[config.mk]
export PLATFORM = ihp-sg13g2
export DESIGN_NAME = pwm_deadtime_gen
export DESIGN_NICKNAME = d
export VERILOG_FILES = /design/src/rtl/pwm_pkg.sv /design/src/rtl/pwm_deadtime_channel.sv /design/src/rtl/pwm_deadtime_gen.sv
export SDC_FILE = /design/constraint.sdc
export NUM_CORES = 1
export LEC_CHECK = 0
export BUFFER_PORTS_ARGS = -buffer_cell sg13g2_buf_2
export CAP_MARGIN = 20
export CORE_ASPECT_RATIO = 2
export CORE_MARGIN = 17
export CORE_UTILIZATION = 35
export CTS_BUF_LIST = sg13g2_buf_2 sg13g2_buf_4 sg13g2_buf_8
export DETAILED_ROUTE_END_ITERATION = 6
export GPL_ROUTABILITY_DRIVEN = 1
export SYNTH_ARGS = -nofsm -noshare
export SYNTH_HDL_FRONTEND = slang
export SYNTH_SLANG_ARGS = --single-unit
[constraint.sdc]
create_clock -name clk -period 3.2 [get_ports clk]
set_clock_uncertainty 0.05 [all_clocks]
set_input_delay 0.8 -clock clk [delete_from_list [all_inputs] [get_ports clk]]
set_output_delay 0.8 -clock clk [all_outputs]
set_load 0.05 [all_outputs]
[src/rtl/pwm_pkg.sv]
// Shared definitions for the PWM dead-time generator: channel state encoding,
// the default dead-time counter width and a level-to-side helper.
package pwm_pkg;

    typedef enum logic [1:0] {
        CH_OFF  = 2'd0,
        CH_LOW  = 2'd1,
        CH_DEAD = 2'd2,
        CH_HIGH = 2'd3
    } ch_state_e;

    localparam int DEAD_WIDTH_DEFAULT = 8;

    function automatic ch_state_e side_of(input logic level);
        return level ? CH_HIGH : CH_LOW;
    endfunction

endpackage

[src/rtl/pwm_deadtime_channel.sv]
// One half-bridge channel: OFF/LOW/DEAD/HIGH state machine with dead-time counter.
// Drives are decoded from the state register only, so high and low can never overlap.
module pwm_deadtime_channel
    import pwm_pkg::*;
#(
    parameter int DEAD_WIDTH = DEAD_WIDTH_DEFAULT
) (
    input  logic                  clk,
    input  logic                  rst,
    input  logic                  active_i,
    input  logic                  pwm_in_i,
    input  logic [DEAD_WIDTH-1:0] dead_time_i,
    output logic                  pwm_high_o,
    output logic                  pwm_low_o,
    output logic                  out_en_o
);

    localparam logic [DEAD_WIDTH-1:0] CNT_ZERO = DEAD_WIDTH'(0);
    localparam logic [DEAD_WIDTH-1:0] CNT_ONE  = DEAD_WIDTH'(1);

    ch_state_e             state_q, state_d;
    logic [DEAD_WIDTH-1:0] cnt_q, cnt_d;

    // State and counter registers
    always_ff @(posedge clk) begin
        if (rst) begin
            state_q <= CH_OFF;
            cnt_q   <= CNT_ZERO;
        end else begin
            state_q <= state_d;
            cnt_q   <= cnt_d;
        end
    end

    // Next-state logic; deadTime is only sampled when a gap is started
    always_comb begin
        state_d = state_q;
        cnt_d   = cnt_q;
        if (!active_i) begin
            state_d = CH_OFF;
            cnt_d   = CNT_ZERO;
        end else begin
            case (state_q)
                CH_OFF: begin
                    if (dead_time_i == CNT_ZERO) begin
                        state_d = side_of(pwm_in_i);
                    end else begin
                        state_d = CH_DEAD;
                        cnt_d   = dead_time_i;
                    end
                end
                CH_LOW, CH_HIGH: begin
                    if (side_of(pwm_in_i) == state_q) begin
                        state_d = state_q;
                    end else if (dead_time_i == CNT_ZERO) begin
                        state_d = side_of(pwm_in_i);
                    end else begin
                        state_d = CH_DEAD;
                        cnt_d   = dead_time_i;
                    end
                end
                CH_DEAD: begin
                    // A zero count here is unreachable; treat it as expired rather than wrap
                    if (cnt_q <= CNT_ONE) begin
                        state_d = side_of(pwm_in_i);
                        cnt_d   = CNT_ZERO;
                    end else begin
                        cnt_d   = cnt_q - CNT_ONE;
                    end
                end
                default: begin
                    state_d = CH_OFF;
                    cnt_d   = CNT_ZERO;
                end
            endcase
        end
    end

    assign pwm_high_o = (state_q == CH_HIGH);
    assign pwm_low_o  = (state_q == CH_LOW);
    assign out_en_o   = (state_q != CH_OFF);

endmodule

[src/rtl/pwm_deadtime_gen.sv]
// Multi-channel PWM dead-time generator with optional fault latch.
// Define PWM_DEADTIME_FAULT_EN to add fault / faultClear / faultActive.
module pwm_deadtime_gen
    import pwm_pkg::*;
#(
    parameter int OUTPUTS    = 4,
    parameter int DEAD_WIDTH = DEAD_WIDTH_DEFAULT
) (
    input  logic                  clk,
    input  logic                  rst,
`ifdef PWM_DEADTIME_FAULT_EN
    input  logic                  fault,
    input  logic                  faultClear,
    output logic                  faultActive,
`endif
    input  logic                  enable,
    input  logic [DEAD_WIDTH-1:0] deadTime,
    input  logic [OUTPUTS-1:0]    pwm_en,
    input  logic [OUTPUTS-1:0]    pwm_in,
    output logic [OUTPUTS-1:0]    pwm_high,
    output logic [OUTPUTS-1:0]    pwm_low,
    output logic [OUTPUTS-1:0]    pwm_outEn
);

    logic force_off_s;

`ifdef PWM_DEADTIME_FAULT_EN
    logic fault_active_q, fault_active_d;

    // Fault latch register
    always_ff @(posedge clk) begin
        if (rst) begin
            fault_active_q <= 1'b0;
        end else begin
            fault_active_q <= fault_active_d;
        end
    end

    // A live fault wins over a simultaneous clear
    always_comb begin
        fault_active_d = fault_active_q;
        if (fault) begin
            fault_active_d = 1'b1;
        end else if (faultClear) begin
            fault_active_d = 1'b0;
        end else begin
            fault_active_d = fault_active_q;
        end
    end

    // The raw fault is included so channels drop at the same edge the latch sets
    assign force_off_s = fault | fault_active_q;
    assign faultActive = fault_active_q;
`else
    assign force_off_s = 1'b0;
`endif

    for (genvar g = 0; g < OUTPUTS; g++) begin : g_ch
        pwm_deadtime_channel #(
            .DEAD_WIDTH (DEAD_WIDTH)
        ) u_ch (
            .clk         (clk),
            .rst         (rst),
            .active_i    (enable & pwm_en[g] & ~force_off_s),
            .pwm_in_i    (pwm_in[g]),
            .dead_time_i (deadTime),
            .pwm_high_o  (pwm_high[g]),
            .pwm_low_o   (pwm_low[g]),
            .out_en_o    (pwm_outEn[g])
        );
    end

endmodule

==> metrics, run 1 <==
Synth area leader dfrbpq_1; part of the power in registers 0.606; clock root buffer buf_8; initial drt markers 234; vias 2,834; Post-Route WL 10,900 um; status completed; crit-path max FO 8; Req. time, crit path 3.19 ns; Clk pwr share 0.290; top cells by count, synth a21oi_1, dfrbpq_1, nor2_1; Routed Antenna Nets 0; Area Growth Syn to Fin 13.5%; Switch Pwr 0.213 mW; Num CTS Buffers 9; Starting Density 0.358; TritonRoute pass-1 iters 4; TritonCTS Sinks 40; critical path class in2reg; post-detail-place hpwl 8710 um; vias in the first global route 2,733; leakage 534 nW; Netlist cell types 32; max-cap viol count 0; FMAX 449 MHz; Critical Path Max Stage Delay 0.42 ns; FILL cells 939; PwrDens 203 nW/um2; Crit. End Element register; Top FF cell, synth dfrbpq_1; slew margin rel. 0.823; Post-Syn Instances 374; most frequent cell after synthesis a21oi_1; die height 204 um; main area contributors after synthesis dfrbpq_1, a21oi_1, o21ai_1; largest net degree at the start of global routing 9; Reg clk slew, reported paths 0.03 ns; Hold Path Class reg2reg; placed cell area 5510 um2; initial antenna violation count 0; area of the multi-input gates 2780 um2; YS warnings 1; Clock Latency Late Sink 0.17 ns; CTS Hold Bufs 0; TritonCTS clock tree built; Setup-failing EPs final 0; Rows 44; max-fanout violation count 0; Syn Std Cell Area 5040 um2; RSZ-0062 raised after global routing false; Worst-Margin Slew 0.445 ns; final hold violation count 0; Buf/Inv on CP 2; Total GRT Usage 0.0646; maximum clock insertion buffer count 2; fin. max-slew vios 0; Reg area 1960 um2; CP top delay family compound AO/OA/AOI/OAI gates; post-cts sizing count 0; sw frac 0.184; CP max-delay cell a221oi_1; antenna diode count 0; CP arrival 2.22 ns; sequential-to-total area share from yosys stat 0.389; Peak supply drop 0.00120 V; routed wire length per instance 24.6 um; post-route clock period utilization 0.697; # DRC 0; Tapcells 0; Synth Area per Inst 13.5 um2; GRT overflow 0; setup TNS 0 ns; GPL Wtd Cong 0.527; share of the synthesized area in the top cell type 0.389; post-layout min period 2.23 ns; Vias/cell 6.40; Comb power frac 0.103; IO Pins 31; Post-CTS Setup Bufs 0; critical path, cell by cell buf_2 > nor4_2 > nand2_2 > a221oi_1 > buf_1 > o21ai_1 > a21oi_1; fin nets 464; CTS H-tree depth 3; final instance area 5720 um2; core region area 14,100 um2; IO buf count 30; internal power 0.945 mW; die width 119 um; Worst setup SP type input port; Yosys reg bits 40; share of cells above drive strength 1 0.106; die area 24,200 um2; first-pass GRT wire length 17,400 um
==> power groups by stage <==
stage | clock (mW) | sequential, mW | combinational (mW)
after global routing | 0.362 | 0.703 | 0.133
after global placement | 0 | 0.708 | 0.118
after CTS | 0.346 | 0.702 | 0.119
after detailed placement | 0 | 0.708 | 0.118
final | 0.336 | 0.702 | 0.120
after floorplan | 0 | 0.705 | 0.0834
==> worst paths after layout <==
check	endpoint	start	cells after the start	slack (ns)
setup reg to reg	g_ch[3].u_ch.cnt_q[3]	g_ch[3].u_ch.state_q[1]	6	1.70
hold reg to reg	g_ch[0].u_ch.cnt_q[5]	g_ch[0].u_ch.cnt_q[5]	2	0.26
hold / removal	g_ch[0].u_ch.cnt_q[5]	g_ch[0].u_ch.cnt_q[5]	2	0.26
setup / recovery	g_ch[3].u_ch.cnt_q[3]	deadTime[5]	7	0.97
==> through the flow <==
step                hold slack (ns)  worst slack (ns)  cells  power, mW  utilization
detailed placement            0.255             0.777    434      0.826        0.392
CTS                           0.263             0.967    443       1.17        0.407
finish                        0.262             0.971    443       1.16        0.407
global route                  0.270             0.815    443       1.20        0.407
floorplan                     0.235              1.25    413      0.788            -
global placement              0.254             0.815    434      0.826        0.392
==> cells by family (layout without fill, tap and decap cells) <==
family	after synthesis	count (layout)	synth area share
other cells	1	40	0.00144
compound gates	128	128	0.253
mux	2	2	0.00721
xor+xnor	4	4	0.0115
flops	40	40	0.389
simple gates	158	158	0.280
buf+inv	41	71	0.0573
==> registers in the layout, summed over array words and instances (netlist names) <==
| register | cells |
|---|---|
| g_ch.u_ch.cnt_q | 32 |
| g_ch.u_ch.state_q | 8 |
==> routing by layer <==
metal   wire [um]  vias to the layer above  global-route usage  part of all wire
Metal5          1                        -                   0          0.000092
Metal3       4190                      121              0.0821              0.39
Metal1          -                     1442                   -                 -
Metal2       5790                     1269               0.183              0.53
Metal4        910                        2             0.00494             0.084
==> cell usage in the layout (no fill, tap or decap), drive strengths merged, types with 11 or more instances in the layout <==
master,instances
nor2b,15
a22oi,20
nor2,40
inv,16
tiehi,40
or2,24
nor3,11
a21oi,50
buf,55
a21o,13
and2,15
o21ai,39
nand2,22
dfrbpq,40
==> area by class of cell <==
cell class,instances,area share
clock buffer,9,0.0371
inverter,16,0.0152
timing repair buffer,46,0.0679
tie,40,0.0508
sequential,40,0.343
multi-input combinational,292,0.486
==> worst register-to-register path: stages, from the launching register on <==
cell	delay, ns
dfrbpq_1	0.21
buf_1	0.17
o21ai_1	0.10
a221oi_1	0.40
buf_1	0.25
o21ai_1	0.10
a21oi_1	0.08
Power figures use the tool's default switching activity.
==> inputs of run 2 (changes only) <==
==> constraint.sdc (replaced) <==
create_clock -name clk -period 2.09 [get_ports clk]
set_clock_uncertainty 0.05 [all_clocks]
set_input_delay 0.5225 -clock clk [delete_from_list [all_inputs] [get_ports clk]]
set_output_delay 0.5225 -clock clk [all_outputs]
set_load 0.05 [all_outputs]
==> run 2 against run 1 <==
Net effect:
- utilization is 0.72 points higher
- critical endpoint is now g_ch[2].u_ch.cnt_q[0]
- non-clock buffer count increased by 9
- critical path type unchanged
- hold slack improved by 0.0026 ns
- global-route usage is essentially flat
- via count up 1.5%
- cell count up 2.0%
- combinational power rose by 53%
- largest cell class unchanged
- die area stayed put
==> metrics, run 2 (synthesized netlist as in run 1, its figures left out) <==
Routed Antenna Nets 0 (unchanged); Tapcells 0 (unchanged); R2R Path Start g_ch[3].u_ch.state_q[1]; largest net degree at the start of global routing 9 (unchanged); TritonCTS Sinks 40 (unchanged); FMAX 582 MHz; CP arrival 1.70 ns (-0.52 ns); Crit path top cell by count a221oi_1; post-layout min period 1.72 ns; Regs by FF count g_ch.u_ch.cnt_q (32), g_ch.u_ch.state_q (8); Critical Path Max Stage Delay 0.35 ns (-0.07 ns); post-detail-place hpwl 8890 um (+2.0%); Reg clk slew, reported paths 0.03 ns (about the same); Comb power frac 0.104 (about the same); first-pass GRT wire length 17,500 um (+0.70%); vias in the first global route 2,682 (-1.9%); IO Pins 31 (unchanged); final hold violation count 0 (unchanged); fin nets 473 (+1.9%); initial antenna violation count 0 (unchanged); Num CTS Buffers 9 (unchanged); slew margin rel. 0.856 (+0.0335); TritonRoute pass-1 iters 4 (unchanged); critical path, cell by cell buf_2 > nor4_2 > nand2_2 > a221oi_1 > buf_1 > a221oi_1 > nor3_1; commonest non-fill, non-tap cell in the layout a21oi_1; die width 119 um (unchanged); initial drt markers 228 (-2.6%); Post-Route WL 11,100 um (+2.1%); leakage 528 nW (-1.1%); Total GRT Usage 0.0650 (+0.000462); Starting Density 0.358 (unchanged); antenna diode count 0 (unchanged); GPL Wtd Cong 0.522 (-0.99%); setup TNS 0 ns (unchanged); Pwr Total 1.78 mW (+54%); Area Growth Syn to Fin 15.6%; IO buf count 30 (unchanged); die height 204 um (unchanged); Largest register FFs 32 (unchanged); die area 24,200 um2 (unchanged); vias 2,876 (+1.5%); RSZ-0062 raised after global routing false; Crit. End Element register; status completed; CTS H-tree depth 3 (unchanged); Switch Pwr 0.333 mW (+56%); part of the power in registers 0.604 (-0.002); critical path class in2reg; sw frac 0.187 (+0.00282); post-route clock period utilization 0.822; CTS Hold Bufs 0 (unchanged); GRT overflow 0 (unchanged); Vias/cell 6.36 (-0.54%); Clock Latency Late Sink 0.17 ns (about the same); core region area 14,100 um2 (unchanged); fin. max-slew vios 0 (unchanged); Reg with most FFs g_ch.u_ch.cnt_q; CP startpoint deadTime[0]; final core occ 0.414 (+0.00723); Metal2 Usage GRT 0.188 (+0.00494); routed wire length per instance 24.6 um (about the same); Post-CTS Setup Bufs 0 (unchanged); Hold Path Class reg2reg; Peak supply drop 0.00547 V (+350%); Metal4 usage in global routing 0.00209 (-0.00285); Clk pwr share 0.293 (+0.003); clock root buffer buf_8; PwrDens 306 nW/um2 (+51%); GR Layer Usage Metal3 0.0821 (unchanged); Req. time, crit path 2.08 ns (-1.11 ns); GRT Max-Usage Layer Metal2; crit-path max FO 6 (-2); share of cells above drive strength 1 0.113 (+0.00674); Worst-Margin Slew 0.361 ns (-0.0839 ns); max-fanout violation count 0 (unchanged); maximum clock insertion buffer count 2 (unchanged); CP max-delay cell a221oi_1; most frequent cells in the layout a21oi_1, nor2_1, dfrbpq_1, tiehi, o21ai_1; Rows 44 (unchanged); Worst setup SP type input port; # DRC 0 (unchanged); Setup-failing EPs final 0 (unchanged); TritonCTS clock tree built; Worst Min Path Start g_ch[3].u_ch.cnt_q[5]; internal power 1.45 mW (+53%); max-cap viol count 0 (unchanged); post-cts sizing count 0 (unchanged)
==> run 2: worst paths after layout <==
| check | slack (ns) | endpoint | depth (start not counted) |
|---|---|---|---|
| worst max-delay path | 0.37 | g_ch[2].u_ch.cnt_q[0] | 7 |
| worst min-delay path | 0.26 | g_ch[3].u_ch.cnt_q[5] | 2 |
| worst max register to register | 0.74 | g_ch[3].u_ch.cnt_q[4] | 6 |
| worst min register to register | 0.26 | g_ch[3].u_ch.cnt_q[5] | 2 |
==> run 2: critical path: cells and delay by family <==
family | cells | cell delay, ns
compound gates | 2 | 0.40
simple gates | 3 | 0.51
buf+inv | 2 | 0.28
==> run 2: per-layer routing <==
layer   vias up  routed length, um  part of all wire
Metal5        -                  0                 0
Metal4        0                926             0.083
Metal3      135               4220              0.38
Metal2     1272               5970              0.54
Metal1     1469                  -                 -
==> run 2: layout make-up <==
type                       count  area (um2)
fill                         925        8230
multi-input combinational    292        2780
sequential                    40        1960
timing repair buffer          55         490
tie                           40         290
clock buffer                   9         212
inverter                      16        87.1
==> run 2: power groups by stage <==
stage	sequential [mW]	clock [mW]	combinational [mW]
2_1_floorplan	1.08	0	0.128
3_3_place_gp	1.08	0	0.181
3_5_place_dp	1.08	0	0.182
4_1_cts	1.08	0.533	0.183
5_1_grt	1.08	0.559	0.206
6_report	1.08	0.522	0.184
==> run 2: stage by stage <==
step	hold WS, ns	cell area, um2	worst slack [ns]	cells
2_1_floorplan	0.235	5320	0.417	413
3_3_place_gp	0.253	5610	0.212	443
3_5_place_dp	0.259	5610	0.193	443
4_1_cts	0.267	5820	0.380	452
5_1_grt	0.286	5820	0.183	452
6_report	0.264	5820	0.372	452
==> inputs of run 3 (changes only) <==
==> constraint.sdc (replaced) <==
create_clock -name clk -period 1.79 [get_ports clk]
set_clock_uncertainty 0.05 [all_clocks]
set_input_delay 0.4475 -clock clk [delete_from_list [all_inputs] [get_ports clk]]
set_output_delay 0.4475 -clock clk [all_outputs]
set_load 0.05 [all_outputs]
==> run 3 against run 2 <==
Net effect:
- count of clock-buffer cells in the layout unchanged
- first-iteration DRC count decreased by 25%
- global-route usage about the same
- cell count increased by 2.0%
- die area unchanged
- combinational power increased by 19%
- clock power increased by 17%
- register-to-register slack got worse by 0.27 ns
- final area increased by 1.2%
- routed wire length decreased by 0.24%
==> metrics, run 3 (synthesized netlist as in run 1, its figures left out) <==
status completed; worst reg2reg endpoint g_ch[1].u_ch.cnt_q[6]; CTS Hold Bufs 0 (unchanged); hold worst-path end g_ch[1].u_ch.cnt_q[5]; post-route clock period utilization 0.878; final hold violation count 0 (unchanged); Vias/cell 6.12 (-3.8%); setup ws final 0.218 ns (-0.154 ns); TritonCTS clock tree built; GR Layer Usage Metal3 0.0858 (+0.00373); Total GRT Usage 0.0654 (+0.000336); Metal2 Usage GRT 0.182 (-0.00551); Regs by FF count g_ch.u_ch.cnt_q (32), g_ch.u_ch.state_q (8); hold_ws 0.263 ns (-0.00150 ns); cell depth of the worst hold path 2 (unchanged); Post-CTS Setup Bufs 0 (unchanged); antenna diode count 0 (unchanged); maximum clock insertion buffer count 2 (unchanged); initial drt markers 171 (-25%); slew margin rel. 0.847 (-0.00892); Setup-failing EPs final 0 (unchanged); Tapcells 0 (unchanged); Largest register FFs 32 (unchanged); RSZ-0062 raised after global routing false; final cell count without fillers 461 (+2.0%); Area Growth Syn to Fin 17.0%; Reg2Reg Setup Slack 0.47 ns (-0.27 ns); largest net degree at the start of global routing 9 (unchanged); max-cap viol count 0 (unchanged); IO Pins 31 (unchanged); fin. max-slew vios 0 (unchanged); core region area 14,100 um2 (unchanged); GRT Max-Usage Layer Metal2; Reg clk slew, reported paths 0.03 ns (about the same); fin nets 482 (+1.9%); Req. time, crit path 1.78 ns (-0.30 ns); final instance area 5890 um2 (+1.2%); die area 24,200 um2 (unchanged); Worst Min Path Start g_ch[1].u_ch.cnt_q[5]; die height 204 um (unchanged); TritonRoute pass-1 iters 4 (unchanged); TritonCTS Sinks 40 (unchanged); max-fanout violation count 0 (unchanged); post-layout min period 1.57 ns; Rows 44 (unchanged); post-cts sizing count 0 (unchanged); final core occ 0.419 (+0.00504); first-pass GRT wire length 17,500 um (unchanged); post-detail-place hpwl 8890 um (about the same); setup TNS 0 ns (unchanged); initial antenna violation count 0 (unchanged); IO buf count 30 (unchanged); vias 2,823 (-1.8%); Hold Path Class reg2reg; die width 119 um (unchanged); Reg with most FFs g_ch.u_ch.cnt_q; crit-path max FO 5 (-1); Num CTS Buffers 9 (unchanged); share of cells above drive strength 1 0.117 (+0.00430); vias in the first global route 2,702 (+0.75%); Post-Route WL 11,100 um (-0.24%); Placed Cells 452 (+2.0%); CTS H-tree depth 3 (unchanged); Crit. End Element register; R2R depth 7 (+1); Clock Latency Late Sink 0.18 ns (about the same); Worst setup SP type input port; leakage 530 nW (+0.46%); Peak supply drop 0.00149 V (-73%); # DRC 0 (unchanged); Pwr Total 2.09 mW (+17%); routed wire length per instance 24.1 um (-2.2%); placement-stage worst setup slack 0.0407 ns (-0.152 ns); FMAX 636 MHz; R2R Path Start g_ch[1].u_ch.state_q[1]; Starting Density 0.358 (unchanged); critical path class in2reg; commonest non-fill, non-tap cell in the layout a21oi_1; PwrDens 354 nW/um2 (+16%); Metal4 usage in global routing 0.00437 (+0.00228); most frequent cells in the layout a21oi_1, nor2_1, dfrbpq_1, tiehi, o21ai_1; Worst-Margin Slew 0.383 ns (+0.0224 ns); clock root buffer buf_8; CP arrival 1.56 ns (-0.14 ns); GPL Wtd Cong 0.518 (-0.73%); placed cell area 5680 um2 (+1.3%); Routed Antenna Nets 0 (unchanged); GRT overflow 0 (unchanged)
==> run 3: cell count changes in the layout (fill, tap and decap cells not counted) <==
cell	delta
buf_1	+6
buf_2	+3
==> run 3: cell type report <==
type                       instances  area [um2]
clock buffer                       9         212
fill                             904        8160
inverter                          16        87.1
multi-input combinational        292        2780
sequential                        40        1960
tie                               40         290
timing repair buffer              64         561
==> run 3: worst max-delay path, stage by stage <==
cell	delay [ns]
buf_2	0.06
nor4_2	0.19
buf_1	0.16
a21oi_1	0.09
a221oi_1	0.29
buf_2	0.18
o21ai_1	0.08
a21oi_1	0.08
==> run 3: worst max-delay path by stage <==
stage / startpoint / to / slack [ns] / depth (start not counted)
2_1_floorplan: deadTime[4] / g_ch[0].u_ch.cnt_q[1] / 0.19 / 6
3_3_place_gp: deadTime[4] / g_ch[3].u_ch.cnt_q[5] / 0.09 / 8
3_5_place_dp: deadTime[4] / g_ch[3].u_ch.cnt_q[5] / 0.04 / 8
4_1_cts: deadTime[4] / g_ch[3].u_ch.cnt_q[5] / 0.22 / 8
5_1_grt: deadTime[4] / g_ch[3].u_ch.cnt_q[5] / 0.13 / 8
6_report: deadTime[4] / g_ch[3].u_ch.cnt_q[5] / 0.22 / 8
==> run 3: power by group <==
| part | internal [mW] | total [mW] | switching [mW] |
|---|---|---|---|
| logic | 0.0849 | 0.219 | 0.134 |
| clock network | 0.369 | 0.613 | 0.244 |
| registers | 1.24 | 1.26 | 0.0157 |
| total | 1.69 | 2.09 | 0.393 |
==> run 3: metal layers <==
layer / vias up / wire, um
Metal1: 1479 / -
Metal2: 1282 / 6460
Metal4: 0 / 475
Metal3: 62 / 4160
Metal5: - / 0
